### src/rtl/rc4_xor_stage_if.sv
// rc4_xor_stage_if: keystream, data-in and result byte valid/ready channels
interface rc4_xor_stage_if;
  logic       ks_valid, ks_ready, din_valid, din_ready, dout_valid, dout_ready;
  logic [7:0] ks_data, din_data, dout_data;
  modport slave (
    input  ks_valid, ks_data, din_valid, din_data, dout_ready,
    output ks_ready, din_ready, dout_valid, dout_data
  );
  modport master (
    output ks_valid, ks_data, din_valid, din_data, dout_ready,
    input  ks_ready, din_ready, dout_valid, dout_data
  );
endinterface

### src/rtl/rc4_xor_stage.sv
// rc4_xor_stage: keystream FIFO + XOR of data bytes; RC4_DROP_N_EN discards the first DROP_N keystream bytes
module rc4_xor_stage #(
  parameter int unsigned DEPTH  = 8,
  parameter int unsigned CNT_W  = 16,
  parameter int unsigned DROP_N = 256
) (
  input  logic                   wb_clk_i,
  input  logic                   wb_rst_i,
  input  logic                   start,
  rc4_xor_stage_if.slave         bus,
  output logic [CNT_W-1:0]       byte_count,
  output logic [$clog2(DEPTH):0] fifo_level
);
  localparam int unsigned AW = $clog2(DEPTH);
  localparam int unsigned LW = AW + 1;
  logic [7:0]    mem [DEPTH];
  logic [AW-1:0] wr_ptr, rd_ptr;
  logic          clr, run, full, empty, push, pop;
`ifdef RC4_DROP_N_EN
  localparam int unsigned DW = $clog2(DROP_N + 1);
  typedef enum logic {DROP, RUN} state_t;
  state_t        state;
  logic [DW-1:0] drop_cnt;
  always_ff @(posedge wb_clk_i)
    if (clr) begin
      state    <= DROP;
      drop_cnt <= '0;
    end else if (state == DROP && bus.ks_valid) begin
      state    <= (drop_cnt == DW'(DROP_N - 1)) ? RUN : DROP;
      drop_cnt <= drop_cnt + DW'(1);
    end
  assign run = state == RUN;
`else
  assign run = 1'b1;
`endif
  always_comb begin
    clr           = wb_rst_i || start;
    full          = fifo_level == LW'(DEPTH);
    empty         = fifo_level == '0;
    bus.ks_ready  = !start && (!run || !full);
    bus.din_ready = !start && run && !empty && (!bus.dout_valid || bus.dout_ready);
    push          = bus.ks_valid && bus.ks_ready && run;
    pop           = bus.din_valid && bus.din_ready;
  end
  always_ff @(posedge wb_clk_i)
    if (push) mem[wr_ptr] <= bus.ks_data;
  always_ff @(posedge wb_clk_i)
    if (clr) begin
      wr_ptr         <= '0;
      rd_ptr         <= '0;
      fifo_level     <= '0;
      bus.dout_valid <= 1'b0;
      bus.dout_data  <= '0;
      byte_count     <= '0;
    end else begin
      wr_ptr         <= wr_ptr + AW'(push);
      rd_ptr         <= rd_ptr + AW'(pop);
      fifo_level     <= fifo_level + LW'(push) - LW'(pop);
      bus.dout_valid <= pop || (bus.dout_valid && !bus.dout_ready);
      if (pop) bus.dout_data <= bus.din_data ^ mem[rd_ptr];
      if (bus.dout_valid && bus.dout_ready && !(&byte_count)) byte_count <= byte_count + CNT_W'(1);
    end
endmodule

### src/flat_wrapper.sv
// flat-port wrapper written by rule: the top's interface ports become plain ports
module rc4_xor_stage_flat 
#(
  parameter int unsigned DEPTH  = 8,
  parameter int unsigned CNT_W  = 16,
  parameter int unsigned DROP_N = 256
)
  (wb_clk_i, wb_rst_i, start, byte_count, fifo_level, bus_ks_valid, bus_ks_data, bus_din_valid, bus_din_data, bus_dout_ready, bus_ks_ready, bus_din_ready, bus_dout_valid, bus_dout_data);
  rc4_xor_stage_if bus_i ();
  input  logic wb_clk_i;
  input  logic wb_rst_i;
  input  logic start;
  output logic [CNT_W-1:0] byte_count;
  output logic [$clog2(DEPTH):0] fifo_level;
  input wire logic [$bits(bus_i.ks_valid)-1:0] bus_ks_valid;
  input wire logic [$bits(bus_i.ks_data)-1:0] bus_ks_data;
  input wire logic [$bits(bus_i.din_valid)-1:0] bus_din_valid;
  input wire logic [$bits(bus_i.din_data)-1:0] bus_din_data;
  input wire logic [$bits(bus_i.dout_ready)-1:0] bus_dout_ready;
  output wire logic [$bits(bus_i.ks_ready)-1:0] bus_ks_ready;
  output wire logic [$bits(bus_i.din_ready)-1:0] bus_din_ready;
  output wire logic [$bits(bus_i.dout_valid)-1:0] bus_dout_valid;
  output wire logic [$bits(bus_i.dout_data)-1:0] bus_dout_data;
  assign bus_i.ks_valid = bus_ks_valid;
  assign bus_i.ks_data = bus_ks_data;
  assign bus_i.din_valid = bus_din_valid;
  assign bus_i.din_data = bus_din_data;
  assign bus_i.dout_ready = bus_dout_ready;
  assign bus_ks_ready = bus_i.ks_ready;
  assign bus_din_ready = bus_i.din_ready;
  assign bus_dout_valid = bus_i.dout_valid;
  assign bus_dout_data = bus_i.dout_data;
  rc4_xor_stage #(.DEPTH(DEPTH), .CNT_W(CNT_W), .DROP_N(DROP_N)) u_core (.wb_clk_i(wb_clk_i), .wb_rst_i(wb_rst_i), .start(start), .bus(bus_i), .byte_count(byte_count), .fifo_level(fifo_level));
endmodule
### config.mk
export PLATFORM = asap7
export DESIGN_NAME = rc4_xor_stage_flat
export DESIGN_NICKNAME = d
export VERILOG_FILES = /design/src/rtl/rc4_xor_stage_if.sv /design/src/rtl/rc4_xor_stage.sv /design/src/flat_wrapper.sv
export SDC_FILE = /design/constraint.sdc
export NUM_CORES = 1
export LEC_CHECK = 0
export BUFFER_PORTS_ARGS = -buffer_cell BUFx4_ASAP7_75t_R
export CAP_MARGIN = 10
export CORE_ASPECT_RATIO = 0.75
export CORE_UTILIZATION = 35
export CORNER = WC
export DETAILED_ROUTE_END_ITERATION = 8
export GPL_TIMING_DRIVEN = 0
export PLACE_DENSITY = 0.51
export SLEW_MARGIN = 20
export SYNTH_ARGS = -nofsm -noshare
export SYNTH_HDL_FRONTEND = slang
export SYNTH_SLANG_ARGS = --single-unit
### constraint.sdc
# times in ps, capacitances in fF
create_clock -name wb_clk_i -period 1635 [get_ports wb_clk_i]
set_input_delay 81.75 -clock wb_clk_i [delete_from_list [all_inputs] [get_ports wb_clk_i]]
set_output_delay 81.75 -clock wb_clk_i [all_outputs]
set_load 2 [all_outputs]
; ---- Word level (Yosys, flattened, before mapping)
; Memory sizes are Yosys's and may differ from the RTL's. A register that Yosys moved wholly into a read port is not among the register bits.
; Cells that the tools add are included.
[word_totals]
reg_bits = 35
ram_bits = 64
in_bits = 22
out_inout_bits = 31
mem_count = 1
[memory_table]
columns = name, depth, width, read_ports, rd_ports_with_merged_regs, wr, line
row1 = u_core.mem, 8, 8, 1, 1, 1, rc4_xor_stage.sv:16  ; logic [7:0] mem [DEPTH];
[classes]
add_sub_neg = 5
eq_ne = 1
mux = 3
bitwise = 1
n_reduce_logical = 19
[ops]
columns = operator, n
row1 = "adder 16 x 1 -> 16 bit, second input constant", 1
row2 = AND reduction 16 bit, 1
row3 = logical AND 1 bit, 8
row4 = XOR 8 bit, 1
row5 = adder 3 x 1 -> 3 bit, 2
row6 = zero test 1 bit, 6
row7 = adder 4 x 1 -> 4 bit, 1
row8 = "== test 4 bit, second input constant", 1
row9 = zero test 4 bit, 1
row10 = subtractor 4 x 1 -> 4 bit, 1
row11 = logical OR 1 bit, 3
row12 = 2-to-1 mux 3 bit, 1
row13 = 2-to-1 mux 1 bit, 2

; ---- Logic depth before layout (Yosys ltp)
; Gate-level depths: netlist of the first run.
[depth]
ltp_word = 7
ltp_mapped = 9
depth_no_buf = 8

; ---- Least setup slack after synthesis of the first run
; No wires, ideal clock.
[synth_timing]
path_kind = register -> register
startpoint = register u_core.fifo_level[0]
endpoint = register u_core.fifo_level[2]
arrival_ps = 509.8
t_required_ps = 1606.9
path_slack_ps = 1097.1
stages_incl_launch_ff = 10
synth_period_minus_slack_ps = 537.9
cell_sequence = DFFHQNx1 -> AND4x1 -> OR4x1 -> BUFx2 -> BUFx2 -> NOR2x1 -> FAx1 -> XNOR2x2 -> XNOR2x2 -> AND2x2
[synth_between]
elab_chain_cells = 6
elab_cells_between_ends = 11
classes_between = add/sub: 2 / eq/ne: 1 / reduce/logical: 8
[synth_rtl]
columns = element, line
row1 = from (decl), rc4_xor_stage.sv:12  ; output logic [$clog2(DEPTH):0] fifo_level
row2 = from (signal assigned), rc4_xor_stage.sv:58  ; fifo_level <= fifo_level + LW'(push) - LW'(pop);
row3 = == test 4 bit / zero test 4 bit (equally long branches), "rc4_xor_stage.sv:38, rc4_xor_stage.sv:39"
row4 = "zero test 1 bit, on equally long branches", "rc4_xor_stage.sv:40, rc4_xor_stage.sv:41"
row5 = "logical AND 1 bit, on equally long branches", "rc4_xor_stage.sv:40, rc4_xor_stage.sv:41"
row6 = "logical AND 1 bit, on equally long branches", "rc4_xor_stage.sv:42, rc4_xor_stage.sv:41"
row7 = adder 4 x 1 -> 4 bit / logical AND 1 bit (equally long branches), "rc4_xor_stage.sv:58, rc4_xor_stage.sv:43"
row8 = subtractor 4 x 1 -> 4 bit *, rc4_xor_stage.sv:58
; Every way passes the cells marked *; elsewhere a longest branch is shown, timed or not.
; A chain may end at the register's enable or synchronous reset.

; ---- Worst setup path in the final report of the first run
; Same ends and word-level chain as after synthesis.

==> results of run 1 <==
[power by group]
part / leakage (nW) / internal, mW / switching, mW
clock: 30.1 / 0.0134 / 0.0197
sequential: 298 / 0.0614 / 0.00288
combinational: 754 / 0.00978 / 0.00640
[final timing paths]
path	to	depth (start not counted)	slack (ps)
setup / recovery	u_core.fifo_level[2]$_SDFF_PP0_	9	1040
hold / removal	u_core.bus.dout_data[4]$_SDFFE_PP0P_	3	27
setup reg to reg	u_core.fifo_level[2]$_SDFF_PP0_	9	1040
hold reg to reg	u_core.mem[1][7]$_DFFE_PP_	1	77
[tightest hold or removal path, cell delays in order]
cell and delay [ps]:
BUFx4 35, AOI211x1 18, NOR3x1 17
[flip-flops by register name, summed over array words and instances (netlist names)]
register and count:
u_core.rd_ptr 3, u_core.wr_ptr 3, u_core.fifo_level 4, u_core.byte_count 16, u_core.bus.dout_data 8, u_core.bus.dout_valid 1, u_core.mem 64
[kinds of logic after synthesis]
kind of cell / Yosys count / share of synthesized area (%)
buffers and inverters: 112 / 8.92
and+or+nand+nor: 192 / 25.7
DFF: 99 / 41.0
adders and majority gates: 1 / 0.290
AOI/OAI and AO/OA: 143 / 22.1
xor gates and xnor gates: 9 / 2.05
[per-stage QoR]
step / util, % / instance area (um^2) / power [mW]
global placement: 39.5 / 78.3 / 0.0838
finish: 40.5 / 80.3 / 0.115
global route: 40.5 / 80.3 / 0.118
CTS: 40.5 / 80.3 / 0.115
floorplan: - / 70.5 / 0.0804
detailed placement: 39.5 / 78.3 / 0.0840
[cell type report]
cell class	count	area [um^2]
Tap cell	90	2.62
Timing Repair Buffer	51	5.21
Sequential cell	99	28.9
Inverter	73	3.19
Clock inverter	4	0.569
Clock buffer	12	1.40
Fill cell	1000	118
Buffer	39	3.09
Multi-Input combinational cell	345	35.3
[placed cells by master (no fill, tap or decap)]
cell / synthesis / routed
FAx1: 1 / 1
OR5x2: 1 / 1
OR5x1: 2 / 2
BUFx10: 0 / 2
CKINVDCx5p33: 0 / 1
BUFx3: 9 / 9
AOI211x1: 9 / 9
OA211x2: 37 / 37
NOR2x1: 35 / 35
BUFx2: 28 / 29
INVx5: 0 / 1
INVx3: 0 / 2
AO211x2: 1 / 1
AO21x1: 44 / 44
DFFHQNx1: 99 / 99
OR2x4: 1 / 1
INVx1: 73 / 73
AND4x1: 13 / 13
BUFx6f: 1 / 1
AND2x2: 11 / 11
OAI21x1: 8 / 8
OR3x1: 28 / 28
NAND2x1: 68 / 68
BUFx5: 1 / 1
XNOR2x2: 9 / 9
OR4x1: 6 / 6
NOR3x1: 11 / 11
AOI21x1: 5 / 5
OR2x2: 4 / 4
AOI221x1: 1 / 1
OR4x2: 3 / 3
OA21x2: 38 / 38
BUFx4: 0 / 60
AND3x1: 9 / 9
[routing by layer]
metal / track usage [%] / up-vias / share of wire, %
M1: - / 1974 / -
M2: 18.2 / 2628 / 48
M3: 12.8 / 196 / 44
M4: 2.17 / 38 / 6.0
M5: 1.66 / 0 / 2.3
M6: 0 / 0 / 0
M7: 0 / - / 0
[synth_stat cells, types with 8 or more instances]
master / count / area share, %
AND2x2: 11 / 1.4
AND3x1: 9 / 1.1
AND4x1: 13 / 1.9
AO21x1: 44 / 5.5
AOI211x1: 9 / 2.2
BUFx2: 28 / 2.9
BUFx3: 9 / 1.1
DFFHQNx1: 99 / 41
INVx1: 73 / 4.5
NAND2x1: 68 / 8.4
NOR2x1: 35 / 4.3
NOR3x1: 11 / 2.5
OA211x2: 37 / 6.1
OA21x2: 38 / 5.5
OAI21x1: 8 / 1.3
OR3x1: 28 / 3.5
XNOR2x2: 9 / 2.0
==> metrics.yaml, run 1 <==
clockBufferDepth: 2
crit_required_ps: 1715
vdd_drop_max_mv: 0.570
synth_area_um2: 70.5
setup_slack_ps: 1040
grtUsageTotal_pct: 7.13
final_cells: 713
synth_area_per_cell_um2: 0.127
wire_per_inst_um: 2.14
syn_inst: 556
synth.ff_latch_count: 99
drv_slew: 0
crit_arrival_ps: 675
path_cells: "AND4x1 -> OR4x1 -> BUFx2 -> BUFx2 -> NOR2x1 -> FAx1 -> XNOR2x2 -> XNOR2x2 -> AND2x2"
worst-path-buf-inv: 2
cts_setup_buffers: 0
max_stage_delay_ps: 106
first_iter_violations: 106
slew_headroom_pct: 53.2
num_vias: 4836
p_per_area_nw_per_um2: 1430
fin_nets: 641
ys_seq_area_share_pct: 41.0
status: "finished clean"
fin_crit_ps: 595
crit_path_top_delay_cell: "DFFHQNx1"
route.m3.wl_um: 669
synth.distinct_cells: 29
finalCritPeriodShare_pct: 36.4
ctsHtreeMaxLevel: 3
hold_class: "in2reg"
dp_hpwl_mm: 1.11
setup_viol: 0
clock_latency_ps: 99
syn-num-nets: 579
placedCellCount: 697
diodes: 0
core_area_um2: 198
drtAntennaViolNets: 0
wl_m2_um: 726
timing.rr.start: "u_core.fifo_level[0]$_SDFF_PP0_"
cts_root_buffer: "BUFx4"
ys_async_sr_fraction_pct: 0
synth_warnings: 1
globalRouteOverflowTotal: 0
ios: 53
synthFlopType: "DFFHQNx1"
crit_fanout: 10
fin_skew_ps: 8.11
first_global_vias: 4543
hold_viol_final: 0
start_kind: "register"
drt-vias-per-instance: 6.78
globalplace.congestion: 0.535
pre_cts_slack_ps: 1035
die_w_um: 18.4
std_cell_rows: 45
wl_m4_um: 91
grt_max_degree: 17
critPathCaptureType: "register"
drt_pass1_iterations: 4
cts.sinks: 99
critical_path.startpoint: "u_core.fifo_level[0]$_SDFF_PP0_"
crit_type: "reg2reg"
drc: 0
cts_buffers: 9
worst_slew_pin_slew_ps: 150
cap_violations: 0
cts_hold_buf: 0
io_buffers: 51
initial_core_util_pct: 35.6
critPathTopFamily: "simple AND/OR/NAND/NOR gates"
rsz0062_at_grt: "false"
cts_tree: "done"
grt_first_pass_wirelength_mm: 2.37
leakagePower_nw: 1080
routed_wl_mm: 1.52
die-area_um2: 263
setup_tns_ps: 0
holdWs_ps: 27.3
holdCritStartpoint: "bus_din_data[4]"
syn2layout_area_growth_pct: 13.9
layout-drive-gt1-share_pct: 33.9
clk_pin_slew_ps: 44
chipHeight_um: 14.3
cts_resized: 0
fmax_ghz: 1.68
Power figures use the tool's default switching activity.
==> inputs of run 2 (changes only) <==
Settings changed: ABC_AREA set to 1.
Clock period 1635 ps to 580 ps, I/O delays scaled along.
==> run 2 against run 1 <==
- critical path depth unchanged
- routed wire length increased by 2.1%
- first-iteration DRC count decreased by 19%
- critical endpoint is now u_core.byte_count[13]$_SDFFE_PP0P_
- largest cell class unchanged
==> metrics.yaml, run 2 <==
layout-drive-gt1-share_pct: 32.0
largest_reg_flops: 64
path_cells: "NOR2x1 -> NAND2x2 -> NOR2x1 -> NAND3x1 -> NOR3x1 -> AOI21x1 -> BUFx6f -> OAI21x1 -> AOI21x1"
synth_warnings: 1
wire_per_inst_um: 2.06
syn_inst: 559
syn2layout_area_growth_pct: 17.5
worst_slew_pin_slew_ps: 122
ios: 53
status: "finished clean"
globalRouteOverflowTotal: 0
routed_wl_mm: 1.56
synthFlopType: "DFFHQNx1"
reg2reg_setup_slack_ps: 81
rsz0062_at_grt: "false"
pre_cts_slack_ps: 94.2
final_cell_mix: "AO21x1 (119), DFFHQNx1 (99), NOR2x1 (68), BUFx4 (61), BUFx2 (51)"
crit_fanout: 10
fmax_ghz: 2.00
core_area_um2: 208
cts.sinks: 99
initial_core_util_pct: 35.6
fin_crit_ps: 499
ys_async_sr_fraction_pct: 0
diodes: 0
ys_seq_area_share_pct: 39.0
critPathCaptureType: "register"
dp_hpwl_mm: 1.19
synth_common_cells: "AO21x1 (119), DFFHQNx1 (99), NOR2x1 (68), AOI21x1 (42), INVx1 (41)"
cts_tree: "done"
synth.distinct_cells: 27
synth_area_per_cell_um2: 0.132
synth_top_area_cell: "DFFHQNx1"
cts_buffers: 9
setup_slack_ps: 80.6
cts_root_buffer: "BUFx4"
yosysMostFrequentCell: "AO21x1"
drc: 0
leakagePower_nw: 1260
critPathTopFamily: "simple AND/OR/NAND/NOR gates"
hold_viol_final: 0
synth.ff_latch_count: 99
synth_area_um2: 74.0
chipHeight_um: 14.6
first_iter_violations: 86
vdd_drop_max_mv: 1.42
cap_violations: 0
syn-num-nets: 582
fin_skew_ps: 7.27
crit_required_ps: 654
finalPower_uw: 337
drtAntennaViolNets: 0
crit_type: "reg2reg"
slew_headroom_pct: 62.0
clockBufferDepth: 2
drv_slew: 0
start_kind: "register"
reg_top3: "u_core.mem (64), u_core.byte_count (16), u_core.bus.dout_data (8)"
finalCritPeriodShare_pct: 86.1
max_stage_delay_ps: 110
std_cell_rows: 46
top_register: "u_core.mem"
synth_top_area_share_pct: 39.0
clock_latency_ps: 98
setup_viol: 0
die_w_um: 18.8
die-area_um2: 274
setup_tns_ps: 0
fin_nets: 680
hold_class: "in2reg"
grt_first_pass_wirelength_mm: 2.43
p_per_area_nw_per_um2: 3880
num_vias: 5000
crit_arrival_ps: 574
clk_pin_slew_ps: 47
worst-path-buf-inv: 1
drt-vias-per-instance: 6.63
grt_max_degree: 18
grtUsageTotal_pct: 7.14
globalplace.congestion: 0.551
crit_path_top_delay_cell: "DFFHQNx1"
ctsHtreeMaxLevel: 3
synthTopCellsByArea: "DFFHQNx1 (39%), AO21x1 (14%), NOR2x1 (8.0%)"
first_global_vias: 4748
io_buffers: 52
layout_commonest_cell: "AO21x1"
drt_pass1_iterations: 3
-- run 2: final cells by class --
type,instances,area [um^2]
plain buffers,34,4.61
clock buffers,12,1.76
clock inverters,4,0.627
fillers,1078,121
inverters,44,2.00
multi-input cells,382,38.6
flip-flops and latches,99,28.9
well taps,92,2.68
repair buffers,87,7.86
-- run 2: per-stage QoR --
stage               instances  cell area (um^2)  hold slack, ps  utilization (%)
floorplan                 559              74.0            41.7                -
global placement          703              82.0            89.3             39.5
detailed placement        703              82.0            88.6             39.5
CTS                       747              86.5           0.137             41.6
global route              754              87.0            1.48             41.8
finish                    754              87.0            2.83             41.8
-- run 2: cell families after synthesis --
logic type / Yosys count / synth area share [%]
AOI/OAI and AO/OA: 212 / 28.1
xor gates and xnor gates: 20 / 4.33
buffers and inverters: 78 / 8.92
DFF: 99 / 39.0
and+or+nand+nor: 149 / 19.4
adders and majority gates: 1 / 0.276
-- run 2: what timing repair did --
item,in CTS,in global routing
hold buffers,28,7
endpoints found under the hold margin,76,36
resized for setup,0,0
endpoints found under the setup margin,0,0
setup buffers,0,0
-- run 2: routing by layer --
metal / vias up / track usage [%] / routed length [um] / part of all wire, %
M7: - / 0 / 0 / 0
M6: 0 / 0 / 0 / 0
M5: 0 / 1.08 / 24 / 1.5
M4: 38 / 2.49 / 91 / 5.9
M3: 164 / 12.4 / 660 / 42
M2: 2768 / 19.0 / 779 / 50
M1: 2030 / - / - / -
-- run 2: path summary, 6_finish.rpt --
kind              cells past startpoint                            endpoint                         startpoint
setup reg to reg                      9  u_core.byte_count[13]$_SDFFE_PP0P_  u_core.byte_count[0]$_SDFFE_PP0P_
setup / recovery                      9  u_core.byte_count[13]$_SDFFE_PP0P_  u_core.byte_count[0]$_SDFFE_PP0P_
hold / removal                        4  u_core.byte_count[14]$_SDFFE_PP0P_                              start
hold reg to reg                       2          u_core.mem[3][1]$_DFFE_PP_         u_core.mem[3][1]$_DFFE_PP_
-- run 2: power by group --
part | total, mW | switching, mW | internal (mW)
logic | 0.0511 | 0.0210 | 0.0293
clock network | 0.108 | 0.0570 | 0.0506
registers | 0.178 | 0.00614 | 0.172
total | 0.337 | 0.0841 | 0.252
-- run 2: worst register-to-register path, stage by stage (launching register included) --
cell and delay (ps):
DFFHQNx1 110, NOR2x1 47, NAND2x2 41, NOR2x1 38, NAND3x1 50, NOR3x1 41, AOI21x1 51, BUFx6f 56
OAI21x1 23, AOI21x1 19
